File: config.mk
export PLATFORM = ihp-sg13g2
export DESIGN_NAME = pacman_motion
export DESIGN_NICKNAME = d
export VERILOG_FILES = /design/src/rtl/pacman_motion.sv
export SDC_FILE = /design/constraint.sdc
export NUM_CORES = 1
export LEC_CHECK = 0
export ABC_AREA = 1
export BUFFER_PORTS_ARGS = -buffer_cell sg13g2_buf_2
export CORE_AREA = 24 24 174 177
export CTS_CLUSTER_DIAMETER = 100
export DETAILED_ROUTE_END_ITERATION = 10
export DIE_AREA = 0 0 198 201
export PLACE_DENSITY = 0.53
export SLEW_MARGIN = 20
export SYNTH_ARGS = -nofsm -noshare
export SYNTH_HDL_FRONTEND = slang
export SYNTH_SLANG_ARGS = --single-unit
File: constraint.sdc
create_clock -name clk -period 2.1 [get_ports clk]
set_input_delay 0 -clock clk [delete_from_list [all_inputs] [get_ports clk]]
set_output_delay 0 -clock clk [all_outputs]
set_load 0.01 [all_outputs]
File: src/rtl/pacman_motion.sv
// Pac-Man motion: button latch, frame-tick step divider and wall-query handshake.
// Optional PACMAN_TUNNEL_WRAP_EN wraps horizontal moves across the x bounds.
module pacman_motion #(
  parameter logic [9:0] START_X         = 10'd305,
  parameter logic [9:0] START_Y         = 10'd225,
  parameter logic [9:0] STEP            = 10'd1,
  parameter logic [3:0] FRAMES_PER_STEP = 4'd1,
  parameter logic [9:0] X_MIN           = 10'd144,
  parameter logic [9:0] X_MAX           = 10'd753,
  parameter logic [9:0] Y_MIN           = 10'd35,
  parameter logic [9:0] Y_MAX           = 10'd484
) (
  input  logic       clk,
  input  logic       rst,
  input  logic       frame_tick,
  input  logic       btn_right,
  input  logic       btn_left,
  input  logic       btn_up,
  input  logic       btn_down,
  output logic       wall_req,
  output logic [9:0] wall_qx,
  output logic [9:0] wall_qy,
  input  logic       wall_ack,
  input  logic       wall_blocked,
  output logic [9:0] pm_xpos,
  output logic [9:0] pm_ypos,
  output logic [3:0] pm_direction,
  output logic       moving
);

  localparam logic [1:0] IDLE     = 2'd0;
  localparam logic [1:0] TRY_WANT = 2'd1;
  localparam logic [1:0] TRY_CUR  = 2'd2;

  logic [1:0] state;
  logic [3:0] want_dir;
  logic [3:0] try_dir;
  logic [3:0] div;
  logic       step_due;
  logic       oob_pend;

  logic [3:0]  btns;
  logic        tick_hit;
  logic        resolve;
  logic        blk;
  logic [20:0] cw;
  logic [20:0] cc;

  // Returns {blocked_by_bounds, cand_x, cand_y}; 11-bit math exposes wrap.
  function automatic logic [20:0] cand_of(
    input logic [9:0] x,
    input logic [9:0] y,
    input logic [3:0] d
  );
    logic [10:0] cx;
    logic [10:0] cy;
    logic [9:0]  nx;
    logic        lo;
    logic        hi;
    logic        vbad;
    logic        bad;
    cx = {1'b0, x};
    cy = {1'b0, y};
    unique case (1'b1)
      d[0]:    cx = {1'b0, x} + {1'b0, STEP};
      d[1]:    cx = {1'b0, x} - {1'b0, STEP};
      d[2]:    cy = {1'b0, y} - {1'b0, STEP};
      d[3]:    cy = {1'b0, y} + {1'b0, STEP};
      default: ;
    endcase
    lo   = cx[10] ? d[1] : (cx[9:0] < X_MIN);
    hi   = cx[10] ? !d[1] : (cx[9:0] > X_MAX);
    vbad = cy[10] || (cy[9:0] < Y_MIN) ||
           (cy[9:0] > Y_MAX);
`ifdef PACMAN_TUNNEL_WRAP_EN
    if (hi)
      nx = X_MIN;
    else if (lo)
      nx = X_MAX;
    else
      nx = cx[9:0];
    bad = vbad;
`else
    nx  = cx[9:0];
    bad = hi || lo || vbad;
`endif
    return {bad, nx, cy[9:0]};
  endfunction

  assign btns     = {btn_down, btn_up, btn_left, btn_right};
  assign tick_hit = frame_tick &&
                    (div == FRAMES_PER_STEP - 4'd1);
  assign cw       = cand_of(pm_xpos, pm_ypos, want_dir);
  assign cc       = cand_of(pm_xpos, pm_ypos, pm_direction);
  assign resolve  = oob_pend || (wall_req && wall_ack);
  assign blk      = oob_pend || wall_blocked;

  always_ff @(posedge clk) begin
    if (rst) begin
      state        <= IDLE;
      want_dir     <= 4'd0;
      try_dir      <= 4'd0;
      div          <= 4'd0;
      step_due     <= 1'b0;
      oob_pend     <= 1'b0;
      wall_req     <= 1'b0;
      wall_qx      <= 10'd0;
      wall_qy      <= 10'd0;
      pm_xpos      <= START_X;
      pm_ypos      <= START_Y;
      pm_direction <= 4'b0001;
      moving       <= 1'b0;
    end else begin
      if (frame_tick)
        div <= tick_hit ? 4'd0 : div + 4'd1;
      step_due <= (step_due && state != IDLE) || tick_hit;
      if ($onehot(btns))
        want_dir <= btns;

      unique case (state)
        IDLE: begin
          if (step_due) begin
            if (want_dir != 4'd0 &&
                want_dir != pm_direction) begin
              state    <= TRY_WANT;
              try_dir  <= want_dir;
              wall_req <= !cw[20];
              oob_pend <= cw[20];
              if (!cw[20]) begin
                wall_qx <= cw[19:10];
                wall_qy <= cw[9:0];
              end
            end else begin
              state    <= TRY_CUR;
              wall_req <= !cc[20];
              oob_pend <= cc[20];
              if (!cc[20]) begin
                wall_qx <= cc[19:10];
                wall_qy <= cc[9:0];
              end
            end
          end
        end
        TRY_WANT: begin
          if (resolve) begin
            wall_req <= 1'b0;
            oob_pend <= 1'b0;
            if (!blk) begin
              pm_xpos      <= wall_qx;
              pm_ypos      <= wall_qy;
              pm_direction <= try_dir;
              want_dir     <= 4'd0;
              moving       <= 1'b1;
              state        <= IDLE;
            end else begin
              // Turn refused: retry straight ahead with a fresh query.
              state    <= TRY_CUR;
              wall_req <= !cc[20];
              oob_pend <= cc[20];
              if (!cc[20]) begin
                wall_qx <= cc[19:10];
                wall_qy <= cc[9:0];
              end
            end
          end
        end
        TRY_CUR: begin
          if (resolve) begin
            wall_req <= 1'b0;
            oob_pend <= 1'b0;
            moving   <= !blk;
            state    <= IDLE;
            if (!blk) begin
              pm_xpos <= wall_qx;
              pm_ypos <= wall_qy;
            end
          end
        end
        default: state <= IDLE;
      endcase
    end
  end

endmodule
# ---- Yosys cells after proc, flatten, opt, wreduce, memory -nomap -nowiden
# Cells that the tools add are included.
dict set report word_totals {
  reg_bits 62
  inputBits 9
  output_inout_bits 46
  elab_cells 123
}
dict set report classes {
  n_addsub 8
  n_lt_le_gt_ge 8
  eq_ne 10
  mux 48
  n_bitwise 1
  reduce_logical 35
}
# op n
set op_table {}
lappend op_table {{$mux W10} 12}
lappend op_table {{$pmux W11 S2} 4}
lappend op_table {{$pmux W10 S2} 2}
lappend op_table {{$add A10 B1 Y11 const B} 2}
lappend op_table {{$sub A10 B1 Y11 const B} 2}
lappend op_table {{$gt A10 B10 Y1 const B} 2}
lappend op_table {{$gt A10 B9 Y1 const B} 2}
lappend op_table {{$lt A10 B6 Y1 const B} 2}
lappend op_table {{$lt A10 B8 Y1 const B} 2}
lappend op_table {{$mux W4} 5}
lappend op_table {{$mux W1} 16}
lappend op_table {{$reduce_and A3 Y1} 4}
lappend op_table {{$logic_or A1 B1 Y1} 11}
lappend op_table {{$mux W2} 5}
lappend op_table {{$ne A2 B2 Y1 const B} 5}
lappend op_table {{$reduce_and A4 Y1} 2}
lappend op_table {{$pmux W1 S3} 2}
lappend op_table {{$pmux W2 S3} 1}
lappend op_table {{$reduce_bool A2 Y1} 3}
lappend op_table {{$logic_not A1 Y1} 5}
lappend op_table {{$reduce_and A5 Y1} 1}
lappend op_table {{$add A1 B1 Y2} 2}
lappend op_table {{$add A4 B1 Y4 const B} 1}
lappend op_table {{$logic_and A1 B1 Y1} 4}
lappend op_table {{other kinds (13)} 13}

# ---- Longest topological paths before layout
# Gate-level depths: netlist of the first run.
dict set report depth {
  ltp_word 10
  mapped_depth 23
  ltp_nobuf 21
}

# ---- Worst setup path after synthesis of the first run
# No wires, ideal clock.
dict set report synth_timing {
  path_type {reg2reg}
  start {reg pm_xpos[0]}
  end {reg wall_qy[2]}
  setup_ns 0.119
  arrival_ns 1.821
  required_time_ns 1.981
  setup_slack_ns 0.160
  path_stages_with_launch 17
  n_path_buf 1
  period_less_slack_ns 1.940
  cell_sequence {dfrbpq_1 nor2_2 nand4_1 nor4_2 nand2_2 xnor2_1 nand2_1 nand3_1 nand2_2 nand2_2 nor3_2 nor2_2 nor2_2 buf_8 nand2_2 nand2_2 nor2_2}
}
dict set report synth_via {
  elab_chain_cells 10
  elab_cells_between_ends 24
  cone_classes {add/sub (2); order compare (4); eq/ne (1); mux (12); reduce/logical (5)}
}
# element line
set synth_rtl {}
lappend synth_rtl {{start: declaration} 25} ;# output logic [9:0] pm_xpos,
lappend synth_rtl {{start signal: assignment} 149} ;# pm_xpos <= wall_qx;
lappend synth_rtl {{start signal: assignment} 174} ;# pm_xpos <= wall_qx;
lappend synth_rtl {{$sub A10 B1 Y11 or $add A10 B1 Y11 (tied branches)} {66, 65}}
lappend synth_rtl {{$pmux W11 S2} 64} ;# unique case (1'b1)
lappend synth_rtl {{$gt A10 B10 Y1 or $lt A10 B8 Y1 (tied branches)} {72, 71}}
lappend synth_rtl {{$mux W1 (on tied branches)} {72, 71}}
lappend synth_rtl {{$logic_or A1 B1 Y1 (2 in series)} 85} ;# bad = hi || lo || vbad;
lappend synth_rtl {{$mux W10} --}
lappend synth_rtl {{$mux W10 (on tied branches) (2 in series)} --}
lappend synth_rtl {{$pmux W10 S2} --}
lappend synth_rtl {{end signal: assignment} 131} ;# wall_qy <= cw[9:0];
lappend synth_rtl {{end signal: assignment} 139} ;# wall_qy <= cc[9:0];
lappend synth_rtl {{end signal: assignment} 162} ;# wall_qy <= cc[9:0];
lappend synth_rtl {{end: declaration} 22} ;# output logic [9:0] wall_qy,
# Parallel ways exist; a longest one is shown, timed or not. The select of a mux whose other input is x is not followed.
# A chain may end at the register's enable or synchronous reset.

# ---- Worst setup path after layout of the first run
dict set report layout_timing {
  start {reg pm_ypos[1]}
  end {reg wall_qy[7]}
}
dict set report layout_via {
  elab_chain_cells 10
  elab_cells_between_ends 23
  cone_classes {add/sub (2); order compare (4); eq/ne (1); mux (9); reduce/logical (7)}
}
# element line
set layout_rtl {}
lappend layout_rtl {{start: declaration} 26} ;# output logic [9:0] pm_ypos,
lappend layout_rtl {{start signal: assignment} 150} ;# pm_ypos <= wall_qy;
lappend layout_rtl {{start signal: assignment} 175} ;# pm_ypos <= wall_qy;
lappend layout_rtl {{$add A10 B1 Y11 or $sub A10 B1 Y11 (tied branches)} {68, 67}}
lappend layout_rtl {{$pmux W11 S2} 64}
lappend layout_rtl {{$lt A10 B6 Y1} 73} ;# vbad = cy[10] || (cy[9:0] < Y_MIN) ||
lappend layout_rtl {{$logic_or A1 B1 Y1 (2 in series)} 73}
lappend layout_rtl {{$logic_or A1 B1 Y1} 85}
lappend layout_rtl {{$mux W10} {137, 160}}
lappend layout_rtl {{$mux W10 (on tied branches)} {148, 123}}
lappend layout_rtl {{$mux W10 (on tied branches)} {145, 122}}
lappend layout_rtl {{$pmux W10 S2} 120} ;# unique case (state)
# Parallel ways exist; a longest one is shown, timed or not. The select of a mux whose other input is x is not followed.

==> flow_summary.yaml, run 1 <==
power_and_ir_drop:
  peakVddDrop_uv: 8750
  power_uw: 4290
  seqPwrFrac_pct: 42.5
  p_switching_uw: 1030
  intPower_uw: 3260
  clkPwrFrac_pct: 36.9
  leakagePower_uw: 0.727
  power_density_mw_per_mm2: 380
  swShare_pct: 24.0
  power_frac_comb_pct: 20.6
place:
  dp.cells: 899
  place_hpwl_um: 17300
  placed_area_mm2: 0.0101
  place_congestion: 0.493
  portBuffers: 54
worst_setup_path:
  cp.arrival_ns: 2.24
  crit_path_end_kind: "flop"
  startpoint_type: "flop"
  required_ns: 2.29
  crit_type: "flop to flop"
  cp_max_fo: 6
drt:
  avgRoutedWirePerCell_um: 22.8
  final_antenna_net_count: 0
  routed_wl_um: 21700
  drc: 0
  dr_wl_metal4_um: 890
  drtPass1Iterations: 5
  wl_metal2_um: 12000
  drtIter0Drc: 366
  routed-via-count: 5349
  wl_metal3_um: 8860
  via_per_inst: 5.62
die:
  start_util_pct: 40.1
  core_area_mm2: 0.0221
  io_pins: 55
  die_h_um: 201
  die_area_mm2: 0.0398
  rows: 39
  tap_cells: 0
  die_w_um: 198
sta:
  period_minus_slack_ns: 2.06
  max_freq_ghz: 0.487
  rsz0062_at_grt: "true"
  hold_viol: 0
  setup_violations: 0
  finClkSkew_ns: 0.00869
  min_period_over_period_pct: 97.9
  relSlewSlack_pct: 79.0
  final_max_slew_viol_count: 0
  tns_ns: 0
  drv_fanout: 1
  worstMarginPinSlew_ns: 0.528
  whs_ns: 0.0394
logic_synthesis:
  ys_seq_area_share_pct: 34.3
  synth_area_leaders: "dfrbpq_1 34%, nand2_1 12%, nor2_1 9.3%"
  netlist_area_mm2: 0.00885
  yosysTopAreaCellShare_pct: 34.3
  syn-instance-count: 740
  syn_area_per_cell_um2: 12.0
  yosys.area.top_type: "dfrbpq_1"
  yosysWarnings: 1
  synth_seq_cells: 62
  ys_types: 29
finish:
  fill_cells: 1363
  fin_cells: 951
  drive_gt1_share_pct: 17.9
  syn_to_final_growth_pct: 27.8
  finalInstanceArea_mm2: 0.0113
  antenna_cells: 0
  fin_nets: 960
clocking:
  clkTransAtPathRegs_ns: 0.03
  clock_latency_ns: 0.30
  cts-root-buf: "buf_8"
  cts_buffers: 17
  cts-htree-levels: 4
  cts.path.max_buffers: 2
  cts_tree: "done"
  clock-sinks: 62
global_route:
  grt_overflow: 0
  antenna_found_initial: 0
  grt_pass1_wl_um: 33400
  grt_max_degree: 17
  grt_pass1_vias: 5210
  grtUsageTotal_pct: 7.43
job:
  timing.max_cap.violations: 0
run_status:
  violations: "fanout limit"
  status: "finished, violations left"
worst_hold_path:
  worst_hold_path_type: "input port to flop"
[worst max-delay path, cell delays in order, from the launching register on]
cell and delay [ns]:
dfrbpq_2 0.21, nor2_2 0.09, nand4_1 0.20, nor3_2 0.19
buf_1 0.12, xnor2_1 0.08, nand2_1 0.05, nand3_1 0.14
buf_1 0.10, buf_1 0.07, buf_1 0.07, buf_1 0.06
buf_1 0.06, buf_1 0.06, buf_1 0.07, buf_1 0.06
buf_1 0.06, buf_1 0.07, a21oi_2 0.08, nand2_2 0.06
nand2_2 0.03, nor2_2 0.03
[cells by family (layout without fill, tap and decap cells)]
group	count (synthesis)	in the layout	synth area share, %
and+or+nand+nor	436	436	41.5
AOI/OAI and AO/OA	111	111	11.4
buffers and inverters	104	254	8.25
DFF	62	62	34.3
xor gates and xnor gates	23	23	3.77
muxes	3	3	0.615
other	1	62	0.0821
[path summary, 6_finish.rpt]
path / start / to / slack (ns) / cells after the start
min reg2reg: try_dir[2]$_SDFFE_PP0P_ / try_dir[2]$_SDFFE_PP0P_ / 0.29 / 2
max: pm_ypos[1]$_SDFFE_PP0P_ / wall_qy[7]$_SDFFE_PP0P_ / 0.04 / 21
max reg2reg: pm_ypos[1]$_SDFFE_PP0P_ / wall_qy[7]$_SDFFE_PP0P_ / 0.04 / 21
min: wall_ack / state[1]$_SDFFE_PP0P_ / 0.04 / 4
[layout by cell type, fill, tap and decap left out, types with 22 or more instances in the layout]
cell type and count:
buf_1 91, buf_2 60, dfrbpq_1 57, nand3_1 61, nor2_1 108, nand2_2 34
nand2_1 147, o21ai_1 42, a21oi_1 67, xnor2_1 22, tiehi 62, nor2_2 29
inv_1 67
[layout make-up]
type | count | area (um2) | share of cell area [%]
flip-flops and latches | 62 | 3050 | 27.0
clock inverters | 2 | 10.9 | 0.0963
multi-input cells | 573 | 5130 | 45.4
clock buffers | 17 | 749 | 6.63
repair buffers | 165 | 1520 | 13.4
inverters | 70 | 390 | 3.45
tie cells | 62 | 450 | 3.98
[metal layers]
layer / track usage, % / part of all wire, %
Metal2: 19.6 / 55
Metal3: 11.1 / 41
Metal4: 0.0567 / 4.1
Metal5: 0 / 0.032
[power by group through the flow]
| stage | Clock (uW) | Sequential, uW | Combinational [uW] |
|---|---|---|---|
| final | 1580 | 1820 | 883 |
| after global routing | 1660 | 1840 | 988 |
| after CTS | 1610 | 1820 | 838 |
| after detailed placement | 0 | 1840 | 824 |
| after global placement | 0 | 1830 | 820 |
| after floorplan | 0 | 1830 | 530 |
[flip-flops by register name, indices dropped and copies added, names as in the netlist, 2 cells and up]
signal / flops
pm_ypos: 10
wall_qy: 10
pm_xpos: 10
pm_direction: 4
div: 4
wall_qx: 10
want_dir: 4
state: 2
try_dir: 4
[synthesized netlist by cell type (all sizes together)]
cell and n:
nand2b 5, a21oi 68, xnor2 22, tiehi 1
o21ai 42, nand4 11, mux2 3, and2 3
a22oi 1, nand3b 3, xor2 1, nand2 181
and3 2, buf 34, inv 70, nor3 21
nor2 137, nor2b 10, dfrbpq 62, nor4 2
nand3 61
[per-stage QoR]
stage | setup WS [ns] | utilization [%]
after floorplan | 0.160 | -
after global placement | -0.0223 | 45.8
after detailed placement | -0.0164 | 45.8
after CTS | 0.000242 | 49.8
after global routing | -0.0735 | 51.2
final | 0.0446 | 51.2
[repair_timing]
| action | CTS | global route |
|---|---|---|
| endpoints found under the setup margin | 14 | 22 |
| hold buffers | 7 | 0 |
| pin swaps | 0 | 15 |
| resized for setup | 0 | 32 |
| setup buffers | 2 | 24 |
| endpoints found under the hold margin | 13 | 0 |
(Power assumes the default switching activity.)
==> inputs of run 2 (changes only) <==
- clock period: 2.1 -> 2.3 ns (I/O delays scaled with it)
==> run 2 against run 1 <==
  * The flow still finishes with violations (fanout limit)
  * Count of clock-buffer cells in the layout stayed put
  * Combinational power is 18% lower
  * Die area did not move
  * Clock skew fell by 0.0041 ns
  * Cell count shrank 4.3%
  * Non-clock buffer count shrank 41
  * Total power is 10% lower
  * First-iteration DRC count is 9.0% lower
  * Flip-flop and latch count unchanged
  * Final area is 4.0% lower
  * Critical path type unchanged
==> flow_summary.yaml, run 2 (synthesis gave the netlist of run 1 again) <==
power_and_ir_drop:
  power_density_mw_per_mm2: 355
  swShare_pct: 24.3
  p_switching_uw: 939
  peakVddDrop_uv: 14800
  intPower_uw: 2920
  seqPwrFrac_pct: 43.2
  leakagePower_uw: 0.740
  clkPwrFrac_pct: 38.0
  power_frac_comb_pct: 18.8
drt:
  wl_metal3_um: 8840
  routed-via-count: 5091
  dr_wl_metal4_um: 504
  avgRoutedWirePerCell_um: 23.3
  final_antenna_net_count: 0
  drtPass1Iterations: 5
  drtIter0Drc: 333
  drc: 0
  routed_wl_um: 21200
  routed.top_layer: "Metal4"
  via_per_inst: 5.59
  wl_metal2_um: 11900
die:
  tap_cells: 0
  rows: 39
  die_area_mm2: 0.0398
  io_pins: 55
  start_util_pct: 40.1
  die_w_um: 198
  die_h_um: 201
  core_area_mm2: 0.0221
sta:
  max_freq_ghz: 0.468
  drv_fanout: 1
  worstMarginPinSlew_ns: 0.553
  relSlewSlack_pct: 77.9
  finClkSkew_ns: 0.00459
  hold_viol: 0
  final_max_slew_viol_count: 0
  period_minus_slack_ns: 2.14
  min_period_over_period_pct: 93.0
  setup_violations: 0
worst_setup_path:
  crit_path_frequent_cell: "nor2_2"
  slowest_stage: "dfrbpq_2"
  cp_max_fo: 8
  crit_path_cell_trace: "nor2_2 -> nand4_1 -> buf_1 -> nor3_2 -> nand3_1 -> nand2_1 -> nor2_1 -> nor2_1 -> nand2b_1 -> a21oi_1 -> nor2_1 -> nor3_2 -> nor2_2 -> nor2_2 -> buf_8 -> buf_2 -> nand2_2 -> nand2_2 -> nor2_2"
  crit_family: "simple AND/OR/NAND/NOR gates"
  startpoint_type: "flop"
  cp.arrival_ns: 2.32
  required_ns: 2.48
  critPathMaxStageDelay_ns: 0.21
  critical_path_buf_inv_count: 3
  crit_path_end_kind: "flop"
  crit_type: "flop to flop"
finish:
  layout_common_cells: "148 x nand2_1, 113 x nor2_1, 70 x inv_1"
  final_util_pct: 49.2
  drive_gt1_share_pct: 16.7
  final_common_cell: "nand2_1"
  syn_to_final_growth_pct: 22.7
  antenna_cells: 0
  fin_nets: 919
  finalInstanceArea_mm2: 0.0109
clocking:
  clock-sinks: 62
  cts.path.max_buffers: 2
  cts-htree-levels: 4
  clkTransAtPathRegs_ns: 0.03
  cts_buffers: 17
  cts_tree: "done"
  cts-root-buf: "buf_8"
  clock_latency_ns: 0.30
place:
  portBuffers: 54
  place_hpwl_um: 17000
  placed_area_mm2: 0.00982
  place_congestion: 0.496
run_status:
  violations: "fanout limit"
  status: "finished, violations left"
global_route:
  grt_overflow: 0
  grt_pass1_wl_um: 33400
  grtUsageTotal_pct: 7.42
  grt_max_degree: 17
  grt_pass1_vias: 5073
  antenna_found_initial: 0
worst_hold_path:
  worst_hold_path_type: "input port to flop"
job:
  timing.max_cap.violations: 0
-- run 2: cell count changes in the layout (fill, tap and decap cells not counted), sizes merged --
cell,change
buf,-40
dlygate4sd3,-1
-- run 2: cell type report --
class	count	area [um2]
fillers	1435	11200
multi-input cells	573	5090
flip-flops and latches	62	3050
repair buffers	124	1120
clock buffers	17	749
tie cells	62	450
inverters	70	388
clock inverters	2	10.9
-- run 2: repair_timing --
action	in CTS	in global routing
endpoints found under the setup margin	0	21
endpoints found under the hold margin	12	0
hold buffers	6	0
setup buffers	0	12
resized for setup	0	16
-- run 2: worst register-to-register path, stage delays in order, from the launching register on --
cell and delay (ns):
dfrbpq_2 0.21, nor2_2 0.10, nand4_1 0.16, buf_1 0.11
nor3_2 0.19, nand3_1 0.14, nand2_1 0.07, nor2_1 0.05
nor2_1 0.07, nand2b_1 0.10, a21oi_1 0.08, nor2_1 0.09
nor3_2 0.13, nor2_2 0.05, nor2_2 0.12, buf_8 0.11
buf_2 0.13, nand2_2 0.06, nand2_2 0.04, nor2_2 0.03
-- run 2: power by group through the flow --
stage / Combinational (uW) / Clock (uW) / Sequential, uW
2_1_floorplan: 484 / 0 / 1670
5_1_grt: 816 / 1540 / 1680
4_1_cts: 706 / 1490 / 1670
3_5_place_dp: 696 / 0 / 1680
6_report: 726 / 1460 / 1670
3_3_place_gp: 693 / 0 / 1680
-- run 2: final timing paths --
path	to	slack (ns)	cells after the start	startpoint
worst min register to register	try_dir[3]$_SDFFE_PP0P_	0.29	2	try_dir[3]$_SDFFE_PP0P_
worst max register to register	wall_qy[0]$_SDFFE_PP0P_	0.16	19	pm_ypos[1]$_SDFFE_PP0P_
worst min-delay path	state[1]$_SDFFE_PP0P_	0.05	4	wall_ack
worst max-delay path	wall_qy[0]$_SDFFE_PP0P_	0.16	19	pm_ypos[1]$_SDFFE_PP0P_
-- run 2: layer usage --
layer | GRT usage (%) | vias to the layer above
Metal1 | - | 2707
Metal2 | 19.5 | 2286
Metal3 | 11.2 | 98
Metal4 | 0 | 0
Metal5 | 0 | -
-- run 2: stage by stage --
step                setup TNS, ns  hold slack (ns)  instances  setup slack, ns  total power, uW
floorplan                       0            0.126        801            0.360             2160
global route             -0.00587           0.0338        910         -0.00234             4030
CTS                             0           0.0130        898           0.0403             3860
global placement                0            0.212        873            0.141             2370
detailed placement              0            0.224        873           0.0485             2370
finish                          0           0.0474        910            0.162             3860
